--- src/rtl/alu_pkg.sv ---
// Shared ALU definitions: ALUFun codes, ALUFun group field, register-address width.
package alu_pkg;

  localparam int REG_AW = 5;

  localparam logic [5:0] ALU_ADD   = 6'b000000;
  localparam logic [5:0] ALU_SUB   = 6'b000001;
  localparam logic [5:0] ALU_AND   = 6'b011000;
  localparam logic [5:0] ALU_OR    = 6'b011110;
  localparam logic [5:0] ALU_XOR   = 6'b010110;
  localparam logic [5:0] ALU_NOR   = 6'b010001;
  localparam logic [5:0] ALU_PASSA = 6'b011010;
  localparam logic [5:0] ALU_SLL   = 6'b100000;
  localparam logic [5:0] ALU_SRL   = 6'b100001;
  localparam logic [5:0] ALU_SRA   = 6'b100011;
  localparam logic [5:0] ALU_EQ    = 6'b110011;
  localparam logic [5:0] ALU_NEQ   = 6'b110001;
  localparam logic [5:0] ALU_LT    = 6'b110101;
  localparam logic [5:0] ALU_LEZ   = 6'b111101;
  localparam logic [5:0] ALU_LTZ   = 6'b111011;
  localparam logic [5:0] ALU_GTZ   = 6'b111111;

  // The top two ALUFun bits pick the ALU unit.
  localparam int ALUFUN_GRP_HI = 5;
  localparam int ALUFUN_GRP_LO = 4;

  typedef enum logic [1:0] {
    GRP_ARITH = 2'b00,
    GRP_LOGIC = 2'b01,
    GRP_SHIFT = 2'b10,
    GRP_CMP   = 2'b11
  } alu_grp_e;

  function automatic alu_grp_e alufun_grp(input logic [5:0] fun);
    return alu_grp_e'(fun[ALUFUN_GRP_HI:ALUFUN_GRP_LO]);
  endfunction

endpackage

--- src/rtl/ex_fwd_mux.sv ---
// Operand forwarding select: EX/MEM beats MEM/WB; register 0 never forwards.
module ex_fwd_mux
  import alu_pkg::*;
#(
  parameter int AW = REG_AW
) (
  input  logic          en,
  input  logic [AW-1:0] src,
  input  logic [31:0]   reg_data,
  input  logic          exm_wr,
  input  logic [AW-1:0] exm_rd,
  input  logic [31:0]   exm_data,
  input  logic          wb_wr,
  input  logic [AW-1:0] wb_rd,
  input  logic [31:0]   wb_data,
  output logic          hit,
  output logic [31:0]   data
);

  logic exm_hit;
  logic wb_hit;

  assign exm_hit = en && exm_wr && (exm_rd != '0) && (exm_rd == src);
  assign wb_hit  = en && wb_wr  && (wb_rd  != '0) && (wb_rd  == src);
  assign hit     = exm_hit || wb_hit;

  always_comb begin
    data = reg_data;
    if (exm_hit)     data = exm_data;
    else if (wb_hit) data = wb_data;
  end

endmodule

--- src/rtl/id_ex_stage.sv ---
// ID/EX pipeline register feeding the execute ALU, with valid/ready, stall and flush.
// Forwarding and stall-time operand refresh are built only when ID_EX_FORWARD_EN is defined.
module id_ex_stage
  import alu_pkg::*;
#(
  parameter int REG_AW = alu_pkg::REG_AW,
  parameter int PC_W   = 32
) (
  input  logic              clk,
  input  logic              reset,
  input  logic              in_valid,
  output logic              in_ready,
  input  logic              flush,
  input  logic [5:0]        dec_alufun,
  input  logic              dec_sign,
  input  logic [31:0]       dec_rs_data,
  input  logic [31:0]       dec_rt_data,
  input  logic [31:0]       dec_imm,
  input  logic [4:0]        dec_shamt,
  input  logic              dec_alusrc,
  input  logic              dec_shamt_sel,
  input  logic [REG_AW-1:0] dec_rs,
  input  logic [REG_AW-1:0] dec_rt,
  input  logic [REG_AW-1:0] dec_rd,
  input  logic [PC_W-1:0]   dec_pc,
  input  logic              exm_wr,
  input  logic [REG_AW-1:0] exm_rd,
  input  logic [31:0]       exm_data,
  input  logic              wb_wr,
  input  logic [REG_AW-1:0] wb_rd,
  input  logic [31:0]       wb_data,
  output logic              out_valid,
  input  logic              out_ready,
  output logic [31:0]       alu_a,
  output logic [31:0]       alu_b,
  output logic [5:0]        alu_fun,
  output logic              alu_sign,
  output logic [REG_AW-1:0] out_rd,
  output logic [PC_W-1:0]   out_pc
);

  logic              valid_q, valid_d;
  logic [5:0]        fun_q, fun_d;
  logic              sign_q, sign_d;
  logic [31:0]       rs_data_q, rs_data_d;
  logic [31:0]       rt_data_q, rt_data_d;
  logic [31:0]       imm_q, imm_d;
  logic [4:0]        shamt_q, shamt_d;
  logic              alusrc_q, alusrc_d;
  logic              shamt_sel_q, shamt_sel_d;
  logic [REG_AW-1:0] rs_q, rs_d;
  logic [REG_AW-1:0] rt_q, rt_d;
  logic [REG_AW-1:0] rd_q, rd_d;
  logic [PC_W-1:0]   pc_q, pc_d;

  logic [31:0] fwd_rs, fwd_rt;

`ifdef ID_EX_FORWARD_EN
  logic rs_hit, rt_hit;

  ex_fwd_mux #(.AW(REG_AW)) u_fwd_rs (
    .en(!shamt_sel_q), .src(rs_q), .reg_data(rs_data_q),
    .exm_wr(exm_wr), .exm_rd(exm_rd), .exm_data(exm_data),
    .wb_wr(wb_wr), .wb_rd(wb_rd), .wb_data(wb_data),
    .hit(rs_hit), .data(fwd_rs)
  );

  ex_fwd_mux #(.AW(REG_AW)) u_fwd_rt (
    .en(!alusrc_q), .src(rt_q), .reg_data(rt_data_q),
    .exm_wr(exm_wr), .exm_rd(exm_rd), .exm_data(exm_data),
    .wb_wr(wb_wr), .wb_rd(wb_rd), .wb_data(wb_data),
    .hit(rt_hit), .data(fwd_rt)
  );
`else
  // Without forwarding the bypass buses and stored register numbers have no load.
  logic unused_fwd_inputs;
  assign unused_fwd_inputs = ^{exm_wr, exm_rd, exm_data, wb_wr, wb_rd, wb_data, rs_q, rt_q};
  assign fwd_rs = rs_data_q;
  assign fwd_rt = rt_data_q;
`endif

  assign in_ready  = !valid_q || out_ready;
  assign out_valid = valid_q;
  assign alu_a     = shamt_sel_q ? {27'b0, shamt_q} : fwd_rs;
  assign alu_b     = alusrc_q ? imm_q : fwd_rt;
  assign alu_fun   = fun_q;
  assign alu_sign  = sign_q;
  assign out_rd    = rd_q;
  assign out_pc    = pc_q;

  always_comb begin
    valid_d     = valid_q;
    fun_d       = fun_q;
    sign_d      = sign_q;
    rs_data_d   = rs_data_q;
    rt_data_d   = rt_data_q;
    imm_d       = imm_q;
    shamt_d     = shamt_q;
    alusrc_d    = alusrc_q;
    shamt_sel_d = shamt_sel_q;
    rs_d        = rs_q;
    rt_d        = rt_q;
    rd_d        = rd_q;
    pc_d        = pc_q;
    if (flush) begin
      valid_d = 1'b0;
    end else if (in_valid && in_ready) begin
      valid_d     = 1'b1;
      fun_d       = dec_alufun;
      sign_d      = dec_sign;
      rs_data_d   = dec_rs_data;
      rt_data_d   = dec_rt_data;
      imm_d       = dec_imm;
      shamt_d     = dec_shamt;
      alusrc_d    = dec_alusrc;
      shamt_sel_d = dec_shamt_sel;
      rs_d        = dec_rs;
      rt_d        = dec_rt;
      rd_d        = dec_rd;
      pc_d        = dec_pc;
    end else if (valid_q && out_ready) begin
      valid_d = 1'b0;
`ifdef ID_EX_FORWARD_EN
    end else if (valid_q) begin
      // Stalled: latch bypassed values so they survive their producer retiring.
      if (rs_hit) rs_data_d = fwd_rs;
      if (rt_hit) rt_data_d = fwd_rt;
`endif
    end
  end

  always_ff @(posedge clk) begin
    if (reset) begin
      valid_q     <= 1'b0;
      fun_q       <= ALU_ADD;
      sign_q      <= 1'b0;
      rs_data_q   <= '0;
      rt_data_q   <= '0;
      imm_q       <= '0;
      shamt_q     <= '0;
      alusrc_q    <= 1'b0;
      shamt_sel_q <= 1'b0;
      rs_q        <= '0;
      rt_q        <= '0;
      rd_q        <= '0;
      pc_q        <= '0;
    end else begin
      valid_q     <= valid_d;
      fun_q       <= fun_d;
      sign_q      <= sign_d;
      rs_data_q   <= rs_data_d;
      rt_data_q   <= rt_data_d;
      imm_q       <= imm_d;
      shamt_q     <= shamt_d;
      alusrc_q    <= alusrc_d;
      shamt_sel_q <= shamt_sel_d;
      rs_q        <= rs_d;
      rt_q        <= rt_d;
      rd_q        <= rd_d;
      pc_q        <= pc_d;
    end
  end

endmodule

--- config.mk ---
export PLATFORM = ihp-sg13g2
export DESIGN_NAME = id_ex_stage
export DESIGN_NICKNAME = d
export VERILOG_FILES = /design/src/rtl/alu_pkg.sv /design/src/rtl/ex_fwd_mux.sv /design/src/rtl/id_ex_stage.sv
export SDC_FILE = /design/constraint.sdc
export NUM_CORES = 1
export LEC_CHECK = 0
export BUFFER_PORTS_ARGS = -buffer_cell sg13g2_buf_2
export CELL_PAD_IN_SITES_DETAIL_PLACEMENT = 0
export CELL_PAD_IN_SITES_GLOBAL_PLACEMENT = 1
export CORE_ASPECT_RATIO = 0.9
export CORE_MARGIN = 20
export CORE_UTILIZATION = 40
export DETAILED_ROUTE_END_ITERATION = 12
export GPL_TIMING_DRIVEN = 0
export HOLD_SLACK_MARGIN = 0.12
export PLACE_DENSITY = 0.88
export SYNTH_ARGS = -nofsm -noshare
export SYNTH_HDL_FRONTEND = slang
export SYNTH_SLANG_ARGS = --single-unit
--- constraint.sdc ---
create_clock -name clk -period 1.1 [get_ports clk]
set_input_delay 0.165 -clock clk [delete_from_list [all_inputs] [get_ports clk]]
set_output_delay 0.165 -clock clk [all_outputs]
set_load 0.02 [all_outputs]
==> flow_summary.yaml, run 1 <==
synth:
  post-synth-top-area-cell: "dfrbpq_1"
  synth_commonest_cells: "nor2b_1 (322), mux2_1 (184), dfrbpq_1 (148), buf_1 (37), buf_8 (15)"
  synth_comb_area_leader: "multiplexers"
  mappedNetlistArea_sq_mm: 0.0142
  synth_xor_area_share_pct: 0
  yosys_warnings: 1
  syn-mean-instance-area_sq_um: 19.8
  synthMostInstantiatedCell: "nor2b_1"
  ys_top_cells_by_area: "dfrbpq_1 (51%), mux2_1 (23%), nor2b_1 (21%)"
  yosysSeqAreaShare_pct: 51.0
  synth.area.mux_share_pct: 23.5
  post_synth_num_cell_types: 11
  synth_compound_gate_area_share_pct: 0
  yosys_most_used_dff: "dfrbpq_1"
  syn-instance-count: 717
  yosys_register_bits: 148
  yosys_top_cell_area_share_pct: 51.0
  simple_gate_portion_of_the_synthesized_area_pct: 20.8
critical_path:
  crit_arrival_ps: 1070
  rr_endpoint: "fwd_rt[4]$_SDFFE_PP0P_"
  critPathRequiredTime_ps: 940
  critPathMaxFanout: 8
  largest_delay_contributor_family_on_the_critical_path: "buffers and inverters"
  crit_path_end_kind: "output port"
  start_kind: "flop"
  path_class: "reg -> out"
  cpPeakStageDelay_ps: 240
  crit_top_cell: "buf_8"
  crit_path_cell_trace: "buf_8, buf_16, mux2_2, buf_8"
  worst-path-buf-inv: 3
  rr_worst_depth: 7
  critical_path.slowest_cell: "dfrbpq_2"
  timing.rr.start: "out_valid$_SDFFE_PP0P_"
  reg2reg_slack_ps: -20
final_layout:
  syn2layout_area_growth_pct: 72.0
  layout-drive-gt1-share_pct: 29.4
  nNetsFinal: 1647
  share_of_the_core_filled_with_cells_in_the_final_layout_pct: 71.0
  final_cells: 1419
  number_of_diodes: 0
drt:
  dr_total_vias: 6990
  routed_wire_length_per_instance_um: 29.1
  drtPass1Iterations: 4
  drt_iter0_markers: 253
  detailroute.wirelength.metal3_um: 17800
  detailroute.wirelength.metal4_um: 806
  drcViolationCount: 0
  post_drt_via_cell_ratio: 4.93
  route.layer.metal2.wl_um: 22700
  wl_um: 41200
  antenna_left: 0
sta:
  worst-slew-pin-transition_ps: 265
  hold_viol: 0
  worst_slew_margin_rel_pct: 89.4
  slew_viol_final: 0
  final_worst_setup_slack_ps: -137
  fanout_violations: 1
  final-setup-viol-count: 63
  fmax_ghz: 0.808
  finalCritPeriodShare_pct: 112
  layout_skew_ps: 5.26
  hold_slack_ps: 190
  grt_setup_unrepaired: "yes"
  finalCriticalPeriod_ps: 1240
global_routing:
  grt_first_pass_wirelength_um: 60200
  global_route.usage.total_pct: 10.3
  grt_max_degree: 17
  first_global_vias: 7754
  antenna_found_initial: 0
  grt_overflow_total: 0
placed_design:
  dp_cells: 1178
  place.gp.congestion: 0.609
  port_buffers: 260
  place.detailed.hpwl_um: 28000
  placement.setup.worst_slack_ps: -646
die:
  top_level_ports: 348
  row_count: 46
  die_x_extent_um: 239
  die-height_um: 219
  initial_utilization_pct: 41.3
  core_area_sq_mm: 0.0345
  tapCellCount: 0
  floorplan.die_area_sq_mm: 0.0523
clock_network:
  h-tree-depth: 5
  cts_inserted_buffers: 49
  clock_tree_from_tritoncts: "built"
  clock_latency_ps: 370
  cts.reportedPaths.clkPinSlew_ps: 30
  clockBufferDepth: 3
  clk_root_buffer_cell: "buf_8"
  numClockSinks: 148
pwr:
  power_density_mw_per_mm2: 668
  static-leakage-power_uw: 0.925
  power.ir.vdd_worst_uv: 10100
  power_uw: 16400
job:
  cap_viol_max_count: 0
run_status:
  outcome: "complete, but fails checks"
  violated_checks: "fanout limit, setup timing"
min_path:
  hold_path_depth: 4
  timing.hold.worst.start: "reset"
  holdPathEnd: "out_pc[5]$_SDFFE_PP0P_"
  hold_class: "in -> reg"
==> metrics by stage <==
step,TNS [ps],area [sq um]
floorplan,0,15300
finish,-4330,24500
global route,-11900,24500
detailed placement,-67470,18000
global placement,-2280,17700
CTS,-11130,24200
==> flip-flops by register name, indices dropped and copies added (netlist names) <==
| register | count |
|---|---|
| alu_fun | 6 |
| alu_sign | 1 |
| alusrc_q | 1 |
| fwd_rs | 32 |
| fwd_rt | 32 |
| imm_q | 32 |
| out_pc | 32 |
| out_rd | 5 |
| out_valid | 1 |
| shamt_q | 5 |
| shamt_sel_q | 1 |
==> worst reg2reg max path: stages, from the launching register on <==
cell and delay [ps]:
dfrbpq_2 190, nor2b_2 100, nor3_2 150, buf_8 140, buf_16 100, buf_16 90, buf_16 70, mux2_1 170
==> logic make-up after synthesis <==
| kind of cell | Yosys count |
|---|---|
| buffers and inverters | 59 |
| flip-flops | 148 |
| multiplexers | 184 |
| AND/OR/NAND/NOR | 325 |
| other | 1 |
==> worst max-delay path by stage <==
stage	from	end	cells after the start
floorplan	out_valid$_SDFFE_PP0P_	alu_fun[2]$_SDFFE_PP0P_	5
global placement	alusrc_q$_SDFFE_PP0P_	alu_b[4]	4
detailed placement	in_valid	fwd_rt[24]$_SDFFE_PP0P_	8
CTS	alusrc_q$_SDFFE_PP0P_	alu_b[4]	4
global route	alusrc_q$_SDFFE_PP0P_	alu_b[0]	4
finish	alusrc_q$_SDFFE_PP0P_	alu_b[6]	4
==> cells in the final DEF, fill, tap and decap left out <==
cell type,count
dfrbpq_2,3
buf_4,3
inv_2,1
mux2_1,180
nor3_1,1
nor2b_2,27
buf_16,52
nor3_2,1
buf_8,94
nor2_1,1
buf_2,232
buf_1,69
dfrbpq_1,145
inv_1,13
dlygate4sd3_1,150
mux2_2,4
nor2b_1,295
tiehi,148
==> area by class of cell <==
class | count | area (sq um)
clock buffers | 49 | 1500
fillers | 1396 | 9990
inverters | 2 | 12.7
tie cells | 148 | 1070
repair buffers | 505 | 7460
multi-input cells | 509 | 6400
plain buffers | 46 | 706
flip-flops and latches | 148 | 7260
clock inverters | 12 | 65.3
==> routing by layer <==
| layer | GRT usage (%) | up-vias | part of all wire, % |
|---|---|---|---|
| Metal1 | - | 3703 | - |
| Metal2 | 26.0 | 3173 | 55 |
| Metal3 | 16.1 | 114 | 43 |
| Metal4 | 0.0502 | 0 | 2.0 |
| Metal5 | 0 | - | 0 |
==> repair_timing <==
item / 4_1_cts / 5_1_grt
hold buffers: 150 / 0
hold endpoints to repair: 148 / 0
resized for setup: 163 / 77
setup buffers: 43 / 14
pin swaps: 1 / 1
endpoints found under the setup margin: 203 / 204
==> power breakdown <==
group | switching (uW) | internal [uW]
clock | 1980 | 4340
sequential | 91.9 | 7620
combinational | 822 | 1510
total | 2890 | 13500
Note: power is estimated with default switching activity, not from simulation.
==> run 2: changes to the inputs <==
Settings changed: CTS_BUF_LIST from default to sg13g2_buf_2.
==> flow_summary.yaml, run 2 (synthesis gave the netlist of run 1 again) <==
run_status:
  outcome: "complete, but fails checks"
  violated_checks: "fanout limit, setup timing"
sta:
  final_worst_setup_slack_ps: -215
  worst_slew_margin_rel_pct: 90.0
  finalCriticalPeriod_ps: 1310
  worst-slew-pin-transition_ps: 250
  fmax_ghz: 0.761
  final-setup-viol-count: 165
  hold_slack_ps: 203
  slew_viol_final: 0
  hold_viol: 0
  layout_skew_ps: 22.8
  fin_setup_tns_ps: -12500
  finalCritPeriodShare_pct: 120
  fanout_violations: 1
  grt_setup_unrepaired: "yes"
die:
  core_area_sq_mm: 0.0345
  die_x_extent_um: 239
  initial_utilization_pct: 41.3
  floorplan.die_area_sq_mm: 0.0523
  die-height_um: 219
  top_level_ports: 348
  row_count: 46
  tapCellCount: 0
drt:
  drtPass1Iterations: 4
  antenna_left: 0
  detailroute.wirelength.metal4_um: 661
  dr_total_vias: 6903
  drt_iter0_markers: 239
  post_drt_via_cell_ratio: 4.84
  detailroute.wirelength.metal3_um: 17600
  routed_wire_length_per_instance_um: 28.6
  wl_um: 40700
  route.layer.metal2.wl_um: 22400
  drcViolationCount: 0
critical_path:
  critPathRequiredTime_ps: 940
  path_class: "reg -> out"
  rr_endpoint: "alu_fun[4]$_SDFFE_PP0P_"
  crit_arrival_ps: 1150
  timing.critical_path.from: "alusrc_q$_SDFFE_PP0P_"
  cpPeakStageDelay_ps: 250
  critical_path_cell_count: 4
  reg2reg_slack_ps: -80
  crit_path_cell_trace: "buf_8, buf_16, mux2_1, buf_2"
  start_kind: "flop"
  critical_path.slowest_cell: "dfrbpq_2"
  worst-path-buf-inv: 3
  largest_delay_contributor_family_on_the_critical_path: "buffers and inverters"
  crit_path_end_kind: "output port"
  timing.rr.start: "out_valid$_SDFFE_PP0P_"
  critPathMaxFanout: 8
  rr_worst_depth: 8
  timing.critical_path.to: "alu_b[7]"
clock_network:
  clockBufferDepth: 3
  h-tree-depth: 5
  cts_inserted_buffers: 49
  clk_root_buffer_cell: "buf_2"
  numClockSinks: 148
  cts.reportedPaths.clkPinSlew_ps: 70
  clock_tree_from_tritoncts: "built"
  clock_latency_ps: 440
final_layout:
  syn2layout_area_growth_pct: 67.0
  final_cells: 1425
  nNetsFinal: 1653
  layout.cells.most_common_list: "nor2b_1 (296), buf_2 (279), mux2_1 (181)"
  final-seq-area_sq_mm: 0.00726
  number_of_diodes: 0
  multi_input_comb_area_sq_mm: 0.00640
  share_of_the_core_filled_with_cells_in_the_final_layout_pct: 69.0
  fillCellCount: 1489
  layout-drive-gt1-share_pct: 29.5
  final_common_cell: "nor2b_1"
min_path:
  timing.hold.worst.start: "out_ready"
  hold_class: "in -> reg"
global_routing:
  grt_max_degree: 17
  antenna_found_initial: 0
  grt_overflow_total: 0
  first_global_vias: 7775
  global_route.usage.total_pct: 10.1
  grt_first_pass_wirelength_um: 59500
pwr:
  static-leakage-power_uw: 0.936
  power.ir.vdd_worst_uv: 7410
  power_density_mw_per_mm2: 520
placed_design:
  place.gp.congestion: 0.609
  placement.setup.worst_slack_ps: -646
  dp_cells: 1178
  port_buffers: 260
  place.detailed.hpwl_um: 28000
job:
  cap_viol_max_count: 0
[run 2: changes by cell type in the layout (fill, tap and decap cells not counted)]
| cell | change |
|---|---|
| buf_2 | +47 |
| buf_8 | -36 |
| buf_16 | -7 |
| buf_1 | +1 |
| dlygate4sd3_1 | +1 |
| inv_2 | -1 |
| inv_4 | +1 |
| mux2_1 | +1 |
| mux2_2 | -1 |
| nor2b_1 | +1 |
| nor2b_2 | -1 |
| nor3_1 | -1 |
| nor3_2 | +1 |
[run 2: through the flow]
| step | total power [uW] | cell area, sq um |
|---|---|---|
| after floorplan | 8690 | 15300 |
| after global placement | 9180 | 17700 |
| after detailed placement | 9260 | 18000 |
| after CTS | 12200 | 23200 |
| after global routing | 12800 | 23800 |
| final | 12400 | 23800 |
[run 2: how the worst min path moves through the flow]
| stage | cells after the start | end | slack (ps) |
|---|---|---|---|
| floorplan | 1 | out_valid$_SDFFE_PP0P_ | 220 |
| global placement | 2 | out_valid$_SDFFE_PP0P_ | 300 |
| detailed placement | 2 | out_valid$_SDFFE_PP0P_ | 300 |
| CTS | 3 | out_valid$_SDFFE_PP0P_ | 190 |
| global route | 5 | alusrc_q$_SDFFE_PP0P_ | 170 |
| finish | 7 | out_valid$_SDFFE_PP0P_ | 200 |
[run 2: metal layers]
layer	share of wire [%]	GRT usage (%)	up-vias
Metal1	-	-	3698
Metal2	55	24.9	3100
Metal3	43	16.2	105
Metal4	1.6	0.192	0
Metal5	0	0	-
[run 2: layout make-up]
class	count	share of cell area [%]
Tie cell	148	4.52
Clock buffer	49	1.87
Multi-Input combinational cell	509	26.9
Buffer	46	3.06
Inverter	2	0.0687
Sequential cell	148	30.5
Timing Repair Buffer	511	32.8
Clock inverter	12	0.275
[run 2: repair_timing]
item	4_1_cts	5_1_grt
gates resized for setup	171	80
setup buffers	34	23
pin swaps	1	1
hold buffers	152	0
endpoints found under the hold margin	148	0
gates cloned	0	0
setup endpoints to repair	204	207
[run 2: worst min-delay path, cell delays in order]
cell and delay [ps]:
buf_2 60, nor2b_2 30, buf_2 90, buf_1 70, buf_1 70, nor2_1 90, nor3_2 40
[run 2: where the power goes]
group,switching [uW],internal (uW)
clock,1410,912
combinational,828,1560
sequential,89.0,7550
==> run 3: changes to the inputs <==
Settings changed: CTS_BUF_LIST sg13g2_buf_2 to sg13g2_buf_16.
==> flow_summary.yaml, run 3 (synthesis gave the netlist of run 1 again) <==
sta:
  worst_slew_margin_rel_pct: 91.5
  hold_slack_ps: 142
  finalCriticalPeriod_ps: 1150
  final-setup-viol-count: 32
  fmax_ghz: 0.867
  worst-slew-pin-transition_ps: 213
  slew_viol_final: 0
  layout_skew_ps: 4.59
  grt_setup_unrepaired: "yes"
  hold_viol: 0
  finalCritPeriodShare_pct: 105
  fanout_violations: 1
  final_worst_setup_slack_ps: -53.6
clock_network:
  clock_latency_ps: 280
  h-tree-depth: 5
  clk_root_buffer_cell: "buf_16"
  numClockSinks: 148
  cts.reportedPaths.clkPinSlew_ps: 20
  cts_inserted_buffers: 49
  clock_tree_from_tritoncts: "built"
  clockBufferDepth: 3
final_layout:
  number_of_diodes: 0
  share_of_the_core_filled_with_cells_in_the_final_layout_pct: 67.4
  nNetsFinal: 1540
  layout-drive-gt1-share_pct: 31.3
  fillCellCount: 1565
  layout.cells.most_common_list: "nor2b_1 (302), buf_2 (243), mux2_1 (180)"
  final_common_cell: "nor2b_1"
  postLayoutCellArea_sq_mm: 0.0232
  syn2layout_area_growth_pct: 63.3
run_status:
  violated_checks: "fanout limit, setup timing"
  outcome: "complete, but fails checks"
global_routing:
  grt_first_pass_wirelength_um: 54000
  first_global_vias: 7177
  antenna_found_initial: 0
  grt_max_degree: 17
  grt_overflow_total: 0
  global_route.usage.total_pct: 9.22
die:
  die_x_extent_um: 239
  initial_utilization_pct: 41.3
  row_count: 46
  tapCellCount: 0
  floorplan.die_area_sq_mm: 0.0523
  die-height_um: 219
  core_area_sq_mm: 0.0345
  top_level_ports: 348
drt:
  drt_iter0_markers: 192
  antenna_left: 0
  post_drt_via_cell_ratio: 4.77
  drtPass1Iterations: 4
  dr_total_vias: 6259
  drcViolationCount: 0
  wl_um: 36700
  routed_wire_length_per_instance_um: 28.0
placed_design:
  place.detailed.hpwl_um: 28000
  port_buffers: 260
  placement.setup.worst_slack_ps: -646
  placedInstanceArea_sq_mm: 0.0180
  place.gp.congestion: 0.609
min_path:
  hold_class: "in -> reg"
critical_path:
  crit_arrival_ps: 990
  crit_path_end_kind: "output port"
  critPathMaxFanout: 5
  path_class: "reg -> out"
  start_kind: "flop"
  critPathRequiredTime_ps: 940
pwr:
  power_density_mw_per_mm2: 798
  power.ir.vdd_worst_uv: 19600
  static-leakage-power_uw: 0.957
job:
  cap_viol_max_count: 0
[run 3: path summary, 6_finish.rpt]
path / from / endpoint / depth (start not counted) / slack [ps]
setup / recovery: alusrc_q$_SDFFE_PP0P_ / alu_b[0] / 4 / -50
hold / removal: dec_pc[10] / out_pc[10]$_SDFFE_PP0P_ / 3 / 140
setup reg to reg: out_valid$_SDFFE_PP0P_ / fwd_rt[4]$_SDFFE_PP0P_ / 7 / 0
hold reg to reg: out_pc[25]$_SDFFE_PP0P_ / out_pc[25]$_SDFFE_PP0P_ / 2 / 380
[run 3: layout make-up]
class	count	area [sq um]	area share, %
Tie cell	148	1070	4.62
Buffer	53	965	4.15
Clock buffer	49	2220	9.57
Clock inverter	12	65.3	0.281
Inverter	2	10.9	0.0468
Sequential cell	148	7260	31.2
Multi-Input combinational cell	509	6370	27.4
Timing Repair Buffer	391	5270	22.7
[run 3: per-stage QoR]
| stage | TNS [ps] | std cells | total power (uW) |
|---|---|---|---|
| after floorplan | 0 | 864 | 8690 |
| after global placement | -2280 | 1124 | 9180 |
| after detailed placement | -67470 | 1178 | 9260 |
| after CTS | -2730 | 1302 | 18500 |
| after global routing | -6690 | 1312 | 19000 |
| final | -935 | 1312 | 18500 |
[run 3: what timing repair did]
item                                    in CTS  in global routing
resized for setup                          133                 67
hold buffers                                39                  3
pin swaps                                    1                  1
endpoints found under the setup margin     200                184
setup buffers                               26                 10
endpoints found under the hold margin       38                  3
[run 3: critical path: stages (launching register included)]
cell      delay [ps]
dfrbpq_2         240
buf_8            110
buf_1             70
mux2_2           200
buf_8             90
[run 3: where the power goes]
group | total, uW | internal [uW] | switching (uW)
combinational | 2010 | 1270 | 742
sequential | 7720 | 7630 | 85.4
clock | 8810 | 6480 | 2330
total | 18500 | 15400 | 3160
[run 3: layer usage]
metal / up-vias / track usage [%] / routed length (um)
Metal1: 3494 / - / -
Metal2: 2729 / 21.8 / 19600
Metal3: 36 / 15.7 / 17000
Metal4: 0 / 0 / 189
Metal5: - / 0 / 0
